$ cat src/rtl/interval_timer.sv
// rtl/interval_timer.sv - short/long interval timer with synchronized car sensor; define CAR_DEBOUNCE_EN to build the car debounce path
module interval_timer #(
  parameter int WIDTH = 8,
  parameter int SHORT = 5,
  parameter int LONG  = 25,
  parameter int DEB   = 4
) (
  input  logic             clk,
  input  logic             CLR,
  input  logic             IC,
  input  logic             CAR,
  output logic             S,
  output logic             L,
  output logic             C,
  output logic [WIDTH-1:0] CNT
);

  // Reject parameter sets where the saturating counter cannot reach LONG or the intervals are inverted
  if (!(SHORT >= 1 && SHORT < LONG && LONG <= (1 << WIDTH) - 1 && DEB >= 1)) begin : g_bad_params
    $error("interval_timer: need 1 <= SHORT < LONG <= 2^WIDTH-1 and DEB >= 1");
  end

  logic [WIDTH-1:0] cnt_q, cnt_d;
  logic             sy1_q, sy2_q;

  // Next count: IC clears, otherwise count up and stick at LONG
  always_comb begin
    cnt_d = cnt_q;
    if (IC) begin
      cnt_d = '0;
    end else if (cnt_q != WIDTH'(LONG)) begin
      cnt_d = cnt_q + WIDTH'(1);
    end
  end

  // Interval counter register; CLR overrides IC
  always_ff @(posedge clk) begin
    if (!CLR) begin
      cnt_q <= '0;
    end else begin
      cnt_q <= cnt_d;
    end
  end

  // Two-flop synchronizer for the asynchronous car sensor
  always_ff @(posedge clk) begin
    if (!CLR) begin
      sy1_q <= 1'b0;
      sy2_q <= 1'b0;
    end else begin
      sy1_q <= CAR;
      sy2_q <= sy1_q;
    end
  end

`ifdef CAR_DEBOUNCE_EN
  localparam int DW = (DEB > 1) ? $clog2(DEB) : 1;

  logic [DW-1:0] db_q;
  logic          c_q;

  // Debounce: C follows SY2 only after DEB consecutive cycles of disagreement
  always_ff @(posedge clk) begin
    if (!CLR) begin
      db_q <= '0;
      c_q  <= 1'b0;
    end else if (sy2_q != c_q) begin
      if (db_q == DW'(DEB - 1)) begin
        db_q <= '0;
        c_q  <= ~c_q;
      end else begin
        db_q <= db_q + DW'(1);
      end
    end else begin
      db_q <= '0;
    end
  end

  assign C = c_q;
`else
  assign C = sy2_q;
`endif

  // Status flags decode straight from the count register
  assign S   = (cnt_q >= WIDTH'(SHORT));
  assign L   = (cnt_q >= WIDTH'(LONG));
  assign CNT = cnt_q;

endmodule

$ cat config.mk
export PLATFORM = asap7
export DESIGN_NAME = interval_timer
export DESIGN_NICKNAME = d
export VERILOG_FILES = /design/src/rtl/interval_timer.sv
export SDC_FILE = /design/constraint.sdc
export NUM_CORES = 1
export LEC_CHECK = 0
export ABC_CLOCK_PERIOD_IN_PS = 310
export BUFFER_PORTS_ARGS = -buffer_cell BUFx2_ASAP7_75t_R
export CORE_AREA = 1.2 1.2 5.3 5.5
export CORNER = TC
export CTS_BUF_LIST = BUFx4_ASAP7_75t_R BUFx8_ASAP7_75t_R
export CTS_CLUSTER_DIAMETER = 10
export DETAILED_ROUTE_END_ITERATION = 10
export DIE_AREA = 0 0 6.5 6.7
export PLACE_DENSITY = 0.75
export SYNTH_ARGS = -nofsm -noshare
export SYNTH_HDL_FRONTEND = slang
export SYNTH_SLANG_ARGS = --single-unit
$ cat constraint.sdc
# times in ps, capacitances in fF
create_clock -name clk -period 310 [get_ports clk]
set_input_delay 93 -clock clk [delete_from_list [all_inputs] [get_ports clk]]
set_output_delay 93 -clock clk [all_outputs]
set_load 2 [all_outputs]
==> impl_metrics.csv, run 1 <==
group,metric,value,unit
status,status,"completed",
timing,period_needed,301.3,ps
routing,wl_m2,42,um
setup_path,slowest_stage,"DFFHQNx2",
timing,finClkSkew,1.803,ps
hold_path,hp-class,"register to register",
place,dpl.hpwl,96.40,um
pwr,power_density,8833,nW/um2
setup_path,worstSetupPathType,"register to primary output",
routing,num_vias,560,
timing,max_freq,3319,MHz
final_layout,syn_to_final_growth,35.62,%
routing,dr.pass1.iters,3,
pwr,p_leak,9.775,nW
setup_path,worstPathRequired,217,ps
clock_network,clock_path_buffers,2,
clock_network,cts.clk_slew.worst_paths,15,ps
setup_path,crit_path_max_fanout,6,
clock_network,cts_made_buffers,3,
routing,finalWirelength,127,um
final_layout,drive_above_1_share,40.51,%
final_layout,n_fill_cell,89,
place,place.gp.congestion,0.4532,
die,fp.dieH,6.700,um
clock_network,cts_tree,"done",
timing,hold_viol,0,
routing,wl_m3,62,um
timing,slew_headroom,80.34,%
place,dp_cells,100,
place,place_area,8.835,um2
final_layout,layout_commonest_cell,"BUFx2",
synthesis,yosysSeqAreaShare,40.49,%
die,dieWidth,6.500,um
timing,worst_slew_pin_slew,62.92,ps
die,start_util,43.92,%
synthesis,yosysTopAreaCell,"DFFHQNx1",
setup_path,cp-end-kind,"primary output",
setup_path,cpLargestDelayFamily,"flip-flops",
final_layout,final_cell_mix,"BUFx2 (14), INVx1 (11), DFFHQNx1 (9)",
synthesis,ys_seq_elements,10,
setup_path,cp_num_buf_inv,1,
timing,rsz0062_at_grt,"false",
pwr,ir_drop,0.001837,V
global_routing,grt_overflow,0,
synthesis,netlist_top_cells_area,"DFFHQNx1 (40%), AND3x1 (9.7%), INVx1 (6.7%)",
final_layout,final_cells,109,
die,pin_count,15,
synthesis,avgSynthCellArea,0.1264,um2
timing,fin_ws,8.673,ps
global_routing,gr-usage-all-layers,3.913,%
synthesis,synth_cell_types,16,
final_layout,nNetsFinal,84,
clock_network,cts-root-buf,"BUFx4",
timing,finalSetupViolations,0,
place,place_ws,51.01,ps
global_routing,grt_pass1_vias,549,
clock_network,cts-hold-fix-buffers,0,
synthesis,synthCells,57,
final_layout,final_util,59.56,%
routing,drt.antenna.violating_nets,0,
timing,fin_crit_sh,97.20,%
synthesis,syn-cell-area,7.203,um2
clock_network,cts_sinks,10,
routing,viasPerCell,5.138,
die,coreArea,16.40,um2
routing,post_drt_wl_per_cell,1.165,um
synthesis,synth_fp_nets,61,
routing,m4WireLength,11,um
setup_path,arrival,208,ps
setup_path,max_stage_delay,72,ps
place,port_buffers,14,
die,fp.dieArea,43.55,um2
synthesis,yosys_warnings,1,
routing,drc,0,
die,num_rows,15,
timing,tns,0,ps
global_routing,grt_max_degree,9,
final_layout,fin_area,9.769,um2
global_routing,grt_pass1_wl,209,um
timing,final_max_slew_viol_count,0,
setup_path,crit_chain,"AND3x1 > OR3x1 > NAND2x1 > BUFx2",
flow_run,max_cap_violations,0,
clock_network,htreeDepth,1,
clock_network,clock_latency,48,ps
final_layout,diodes,0,
synthesis,synth_top_area_share,40.49,%
routing,drt_iter0_drc,8,
setup_path,start_kind,"register",
-- path summary, 6_finish.rpt --
path,from,to,slack (ps),cells after the start
max,CNT[2],L,9,4
min,sy1_q,C,49,1
min reg2reg,sy1_q,C,49,1
max reg2reg,CNT[1],CNT[6],96,4
-- Yosys cell counts --
library cell / n
AND4x2: 2
OR4x2: 2
AND3x1: 8
OR3x1: 5
OAI21x1: 2
XNOR2x1: 1
XOR2x2: 1
INVx1: 11
DFFHQNx1: 10
AND2x2: 1
AOI211x1: 1
OR5x1: 2
BUFx6f: 3
AO21x1: 2
NAND2x1: 4
NOR2x1: 2
-- power breakdown --
part | total (W) | internal, W | switching, W
Clock | 0.0000415 | 0.0000281 | 0.0000134
Sequential | 0.0000395 | 0.0000390 | 0.000000449
Combinational | 0.00000537 | 0.00000265 | 0.00000271
Total | 0.0000863 | 0.0000697 | 0.0000166
-- flip-flops by register name, summed over array words and instances (netlist names) --
| signal | cells |
|---|---|
| CNT | 8 |
| C | 1 |
| sy1_q | 1 |
-- final cells by class --
class	instances	area, um2	area share (%)
multi-input cells	33	3.368	34.48
inverters	11	0.4811	4.925
flip-flops and latches	10	2.931	30.00
repair buffers	21	1.633	16.72
well taps	30	0.8748	8.955
clock buffers	4	0.4811	4.925
-- kinds of logic (layout without fill, tap and decap cells) --
| logic type | after synthesis | in the layout | synth area share, % |
|---|---|---|---|
| AND/OR/NAND/NOR | 26 | 26 | 34.01 |
| AO/OA/AOI/OAI | 5 | 5 | 8.097 |
| XOR/XNOR | 2 | 2 | 4.656 |
| flip-flops | 10 | 10 | 40.49 |
| buffers and inverters | 14 | 36 | 12.75 |
-- metal layers --
layer	GRT usage, %	part of all wire [%]	vias up
M6	0	0	0
M3	7.317	49	32
M2	7.265	33	283
M5	3.909	9.4	0
M1	-	-	231
M7	0	0	-
M4	0.9699	8.7	14
-- per-stage QoR --
stage | hold WS (ps) | power, W
6_report | 49.15 | 0.00008629
5_1_grt | 50.65 | 0.00008844
4_1_cts | 49.42 | 0.00008663
3_5_place_dp | 49.33 | 0.00004599
3_3_place_gp | 48.86 | 0.00004599
2_1_floorplan | 48.50 | 0.00004473
-- repair_timing --
| action | in CTS | in global routing |
|---|---|---|
| setup endpoints to repair | 1 | 2 |
| resized for setup | 0 | 1 |
| pin swaps | 0 | 0 |
| setup buffers | 1 | 4 |
-- worst reg2reg max path, stage by stage (launching register included) --
cell and delay (ps):
DFFHQNx1 58, BUFx3 30, OR5x1 62, OAI21x1 18, AND4x2 36
(Power assumes the default switching activity.)
==> inputs of run 2 (changes only) <==
- CTS_BUF_LIST: BUFx4_ASAP7_75t_R BUFx8_ASAP7_75t_R -> BUFx2_ASAP7_75t_R
==> run 2 against run 1 <==
Register-to-register slack got worse by 2 ps. Critical path type unchanged. Sequential share of layout area increased by 1.4 points. Worst setup slack got worse by 2.8 ps. Maximum frequency decreased by 0.91%. Count of clock-buffer cells in the layout decreased by 1. Sequential cell count unchanged.
==> impl_metrics.csv, run 2 (same netlist as run 1, synthesis figures left out) <==
group,metric,value,unit
clock_network,cts-root-buf,"BUFx2",
setup_path,crit_chain,"AND3x1 > AND4x2 > INVx1 > BUFx2",
final_layout,syn_to_final_growth,28.94,%
setup_path,rrSetupSlack,94,ps
timing,finClkSkew,2.686,ps
pwr,seq_power_share,56.3,%
die,num_rows,15,
setup_path,max_stage_delay,68,ps
routing,dr.pass1.iters,1,
place,dpl.hpwl,96.40,um
global_routing,grt_pass1_vias,545,
final_layout,nNetsFinal,81,
hold_path,hp-class,"register to register",
setup_path,start_kind,"register",
final_layout,register_area,2.916,um2
place,place_area,8.835,um2
routing,viasPerCell,5.604,
timing,final_max_slew_viol_count,0,
flow_run,max_cap_violations,0,
routing,finalWirelength,130,um
clock_network,cts_tree,"done",
final_layout,fin_area,9.287,um2
setup_path,rr_worst_depth,4,
pwr,p_leak,8.757,nW
final_layout,final_util,56.62,%
setup_path,worstReg2RegEnd,"CNT[6]",
global_routing,gr-usage-all-layers,3.913,%
timing,worst_slew_pin_slew,63.27,ps
setup_path,r2r-start,"CNT[1]",
die,start_util,43.92,%
setup_path,worstPathRequired,217,ps
hold_path,min_to,"C",
routing,drt_iter0_drc,0,
global_routing,grt_overflow,0,
clock_network,clock_path_buffers,2,
setup_path,worstSetupPathType,"register to primary output",
final_layout,final_cells,106,
timing,hold_viol,0,
clock_network,postCtsResizedCells,0,
die,fp.dieArea,43.55,um2
timing,slew_headroom,80.23,%
routing,post_drt_wl_per_cell,1.226,um
die,fp.dieH,6.700,um
timing,max_freq,3288,MHz
die,pin_count,15,
status,status,"completed",
global_routing,grt_pass1_wl,210,um
pwr,power_frac_clock,36.0,%
setup_path,arrival,211,ps
place,place.gp.congestion,0.4532,
place,port_buffers,14,
timing,rsz0062_at_grt,"false",
hold_path,hp-start,"sy1_q",
final_layout,drive_above_1_share,36.84,%
final_layout,largest_register_ffs,8,
global_routing,grt_max_degree,9,
pwr,p_comb_share,7.7,%
clock_network,cts_sinks,10,
die,coreArea,16.40,um2
timing,period_needed,304.1,ps
timing,fin_crit_sh,98.10,%
timing,finalSetupViolations,0,
routing,num_vias,594,
hold_path,hold_depth,1,
pwr,intPower,0.00005201,W
setup_path,crit_path_max_fanout,4,
final_layout,diodes,0,
setup_path,slowest_stage,"DFFHQNx1",
final_layout,n_fill_cell,98,
clock_network,cts_made_buffers,3,
place,dp_cells,100,
place,place_ws,51.01,ps
clock_network,cts.clk_slew.worst_paths,22,ps
final_layout,final_cell_mix,"BUFx2 (17), INVx1 (11), DFFHQNx1 (10)",
clock_network,cts-hold-fix-buffers,0,
clock_network,clock_latency,40,ps
routing,drt.antenna.violating_nets,0,
timing,tns,0,ps
pwr,swShare,25.14,%
timing,fin_ws,5.893,ps
pwr,ir_drop,0.001518,V
setup_path,cp-end-kind,"primary output",
final_layout,layout_commonest_cell,"BUFx2",
clock_network,htreeDepth,1,
final_layout,multi_input_area,3.368,um2
die,dieWidth,6.500,um
pwr,p_sw,0.00001747,W
pwr,power_density,7482,nW/um2
routing,drc,0,
## run 2: cell types whose count changed in the layout (fill, tap and decap cells not counted)
cell      delta
BUFx2        +3
BUFx3        -3
BUFx4        -3
BUFx8        -1
DFFHQNx1     +1
DFFHQNx2     -1
INVx2        +1
## run 2: timing repair
action	in CTS	in global routing
setup buffers	0	2
hold endpoints to repair	0	0
setup endpoints to repair	0	1
## run 2: metrics by stage
step                       power [W]  hold WS, ps
final                     0.00006949        48.86
after global placement    0.00004599        48.86
after floorplan           0.00004473        48.50
after detailed placement  0.00004599        49.33
after global routing      0.00007123        50.40
after CTS                 0.00006948        49.10
## run 2: area by class of cell
class | count | area share (%)
multi-input combinational | 33 | 36.26
sequential | 10 | 31.40
timing repair buffer | 18 | 14.76
tap | 30 | 9.419
inverter | 11 | 5.181
clock buffer | 3 | 2.355
clock inverter | 1 | 0.6279
## run 2: worst max-delay path, delay by kind of cell (launching register included)
kind	cells	cell delay [ps]
flip-flops	1	68
buffers and inverters	2	29
AND/OR/NAND/NOR	2	73
## run 2: worst max path at each step
stage / from / endpoint / slack, ps / cells after the start
2_1_floorplan: CNT[5] / S / 72 / 3
3_3_place_gp: CNT[5] / S / 54 / 4
3_5_place_dp: CNT[5] / S / 51 / 4
4_1_cts: CNT[5] / S / 4 / 4
5_1_grt: CNT[7] / S / 1 / 4
6_report: CNT[7] / S / 6 / 4
## run 2: power groups by stage
| stage | registers [W] | clock network (W) | logic (W) |
|---|---|---|---|
| after CTS | 0.0000392 | 0.0000250 | 0.00000538 |
| final | 0.0000391 | 0.0000250 | 0.00000534 |
| after floorplan | 0.0000405 | 0 | 0.00000422 |
| after detailed placement | 0.0000406 | 0 | 0.00000535 |
| after global placement | 0.0000406 | 0 | 0.00000535 |
| after global routing | 0.0000391 | 0.0000264 | 0.00000565 |
## run 2: layer usage
| layer | vias to the layer above | track usage (%) | wire length (um) |
|---|---|---|---|
| M4 | 14 | 0.9699 | 9 |
| M1 | 226 | - | - |
| M5 | 0 | 3.909 | 12 |
| M2 | 316 | 7.350 | 45 |
| M7 | - | 0 | 0 |
| M6 | 0 | 0 | 0 |
| M3 | 38 | 7.241 | 64 |
==> inputs of run 3 (changes only) <==
- CORE_AREA: 1.2 1.2 5.3 5.5 -> default
- CORE_MARGIN: default -> 1.2
- CORE_UTILIZATION: default -> 44
- CTS_CLUSTER_SIZE: default -> 30
- DIE_AREA: 0 0 6.5 6.7 -> default
==> run 3 against run 2 <==
Largest cell class unchanged. Non-clock buffer count shrank 4. Register-to-register slack gained 2 ps. Clock skew is essentially flat. Sequential share of layout area grew 1.7 points. Global-route usage decreased by 0.19 points. Largest power group unchanged. Via count is 12% lower. Final cell count shrank 6.6%. Critical endpoint unchanged.
==> impl_metrics.csv, run 3 (same netlist as run 1, synthesis figures left out) <==
group,metric,value,unit
clock_network,cts_made_buffers,3,
die,pin_count,15,
routing,post_drt_wl_per_cell,1.182,um
pwr,intPower,0.00005104,W
setup_path,r2r-start,"CNT[3]",
pwr,seq_power_share,60.7,%
setup_path,slowest_stage,"DFFHQNx1",
setup_path,rrSetupSlack,96,ps
timing,hold_ws,48.92,ps
pwr,p_sw,0.00001455,W
die,dieWidth,6.445,um
place,place.gp.congestion,0.4683,
timing,max_freq,3319,MHz
setup_path,worstPathRequired,217,ps
timing,finClkSkew,2.681,ps
timing,tns,0,ps
die,num_rows,14,
timing,final_max_slew_viol_count,0,
pwr,power_density,7438,nW/um2
routing,wl_m2,43,um
routing,drc,0,
pwr,swShare,22.18,%
flow_run,max_cap_violations,0,
die,coreArea,15.10,um2
final_layout,final_util,58.40,%
pwr,power_frac_clock,32.7,%
routing,num_vias,525,
clock_network,postCtsResizedCells,0,
timing,fin_ws,8.672,ps
final_layout,fin_area,8.821,um2
final_layout,diodes,0,
timing,slew_headroom,80.02,%
routing,viasPerCell,5.303,
clock_network,cts_sinks,10,
hold_path,hp-start,"sy1_q",
final_layout,multi_input_area,3.368,um2
setup_path,worstSetupPathType,"register to primary output",
clock_network,cts_tree,"done",
hold_path,hp-class,"register to register",
global_routing,grt_pass1_wl,197,um
global_routing,gr-usage-all-layers,3.718,%
setup_path,cp-end-kind,"primary output",
final_layout,drive_above_1_share,32.39,%
hold_path,min_to,"C",
final_layout,final_cell_mix,"BUFx2 (17), INVx1 (11), DFFHQNx1 (10)",
timing,fin_crit_sh,97.20,%
clock_network,clock_latency,39,ps
routing,m4WireLength,7,um
hold_path,hold_depth,1,
setup_path,crit_path_max_fanout,5,
timing,finalSetupViolations,0,
global_routing,grt_pass1_vias,508,
place,port_buffers,14,
setup_path,max_stage_delay,68,ps
die,fp.dieArea,41.54,um2
place,dpl.hpwl,93.50,um
final_layout,register_area,2.916,um2
timing,worst_slew_pin_slew,63.95,ps
place,place_area,8.602,um2
final_layout,layout_commonest_cell,"BUFx2",
clock_network,cts.clk_slew.worst_paths,18,ps
place,place_ws,52.43,ps
setup_path,start_kind,"register",
final_layout,largest_register_ffs,8,
global_routing,grt_overflow,0,
die,fp.dieH,6.445,um
routing,finalWirelength,117,um
final_layout,n_fill_cell,99,
setup_path,worstReg2RegEnd,"CNT[6]",
setup_path,rr_worst_depth,3,
setup_path,arrival,208,ps
timing,rsz0062_at_grt,"false",
global_routing,grt_max_degree,9,
routing,drt_iter0_drc,11,
final_layout,syn_to_final_growth,22.46,%
setup_path,crit_chain,"AND3x1 > AND4x2 > INVx1 > BUFx2",
routing,drt.antenna.violating_nets,0,
routing,wl_m3,55,um
clock_network,clock_path_buffers,2,
pwr,ir_drop,0.001761,V
die,start_util,47.69,%
final_layout,nNetsFinal,77,
timing,period_needed,301.3,ps
pwr,p_comb_share,6.6,%
clock_network,cts-hold-fix-buffers,0,
routing,dr.pass1.iters,2,
clock_network,htreeDepth,1,
clock_network,cts-root-buf,"BUFx2",
clock_network,cts_setup_buffers,0,
timing,hold_viol,0,
pwr,p_leak,7.962,nW
status,status,"completed",
==> run 3: cell types whose count changed in the layout (fill, tap and decap cells not counted), sizes merged <==
cell  previous run  this run
INV             12        11
BUF             21        17
==> run 3: how the worst max path moves through the flow <==
stage / startpoint / end / slack (ps)
finish: CNT[5] / S / 9
global placement: CNT[5] / S / 54
floorplan: CNT[5] / S / 72
CTS: CNT[5] / S / 8
detailed placement: CNT[5] / S / 52
global route: CNT[5] / S / 0.5
==> run 3: power by group through the flow <==
stage / Combinational, W / Clock [W] / Sequential (W)
after CTS: 0.00000436 / 0.0000220 / 0.0000398
after floorplan: 0.00000422 / 0 / 0.0000405
after global placement: 0.00000434 / 0 / 0.0000411
after global routing: 0.00000462 / 0.0000231 / 0.0000398
final: 0.00000431 / 0.0000215 / 0.0000398
after detailed placement: 0.00000435 / 0 / 0.0000411
==> run 3: layout make-up <==
| type | count | share of cell area, % |
|---|---|---|
| clock buffer | 3 | 2.479 |
| inverter | 11 | 5.455 |
| tap | 28 | 9.256 |
| multi-input combinational | 33 | 38.18 |
| sequential | 10 | 33.06 |
| timing repair buffer | 14 | 11.57 |
==> run 3: critical path, delay by kind of cell (launching register included) <==
kind / cells / cell delay (ps)
buffers and inverters: 2 / 29
flip-flops: 1 / 68
AND/OR/NAND/NOR: 2 / 73
==> run 3: stage by stage <==
stage / instances / total power, W
final: 99 / 0.00006561
after global routing: 99 / 0.00006751
after CTS: 99 / 0.00006620
after detailed placement: 96 / 0.00004547
after global placement: 96 / 0.00004545
after floorplan: 57 / 0.00004473
==> run 3: routing by layer <==
layer / up-vias / track usage, % / share of wire [%]
M7: - / 0 / 0
M6: 0 / 0 / 0
M5: 2 / 2.902 / 7.7
M4: 12 / 1.514 / 6.0
M3: 28 / 7.203 / 47
M2: 267 / 6.726 / 37
M1: 216 / - / -
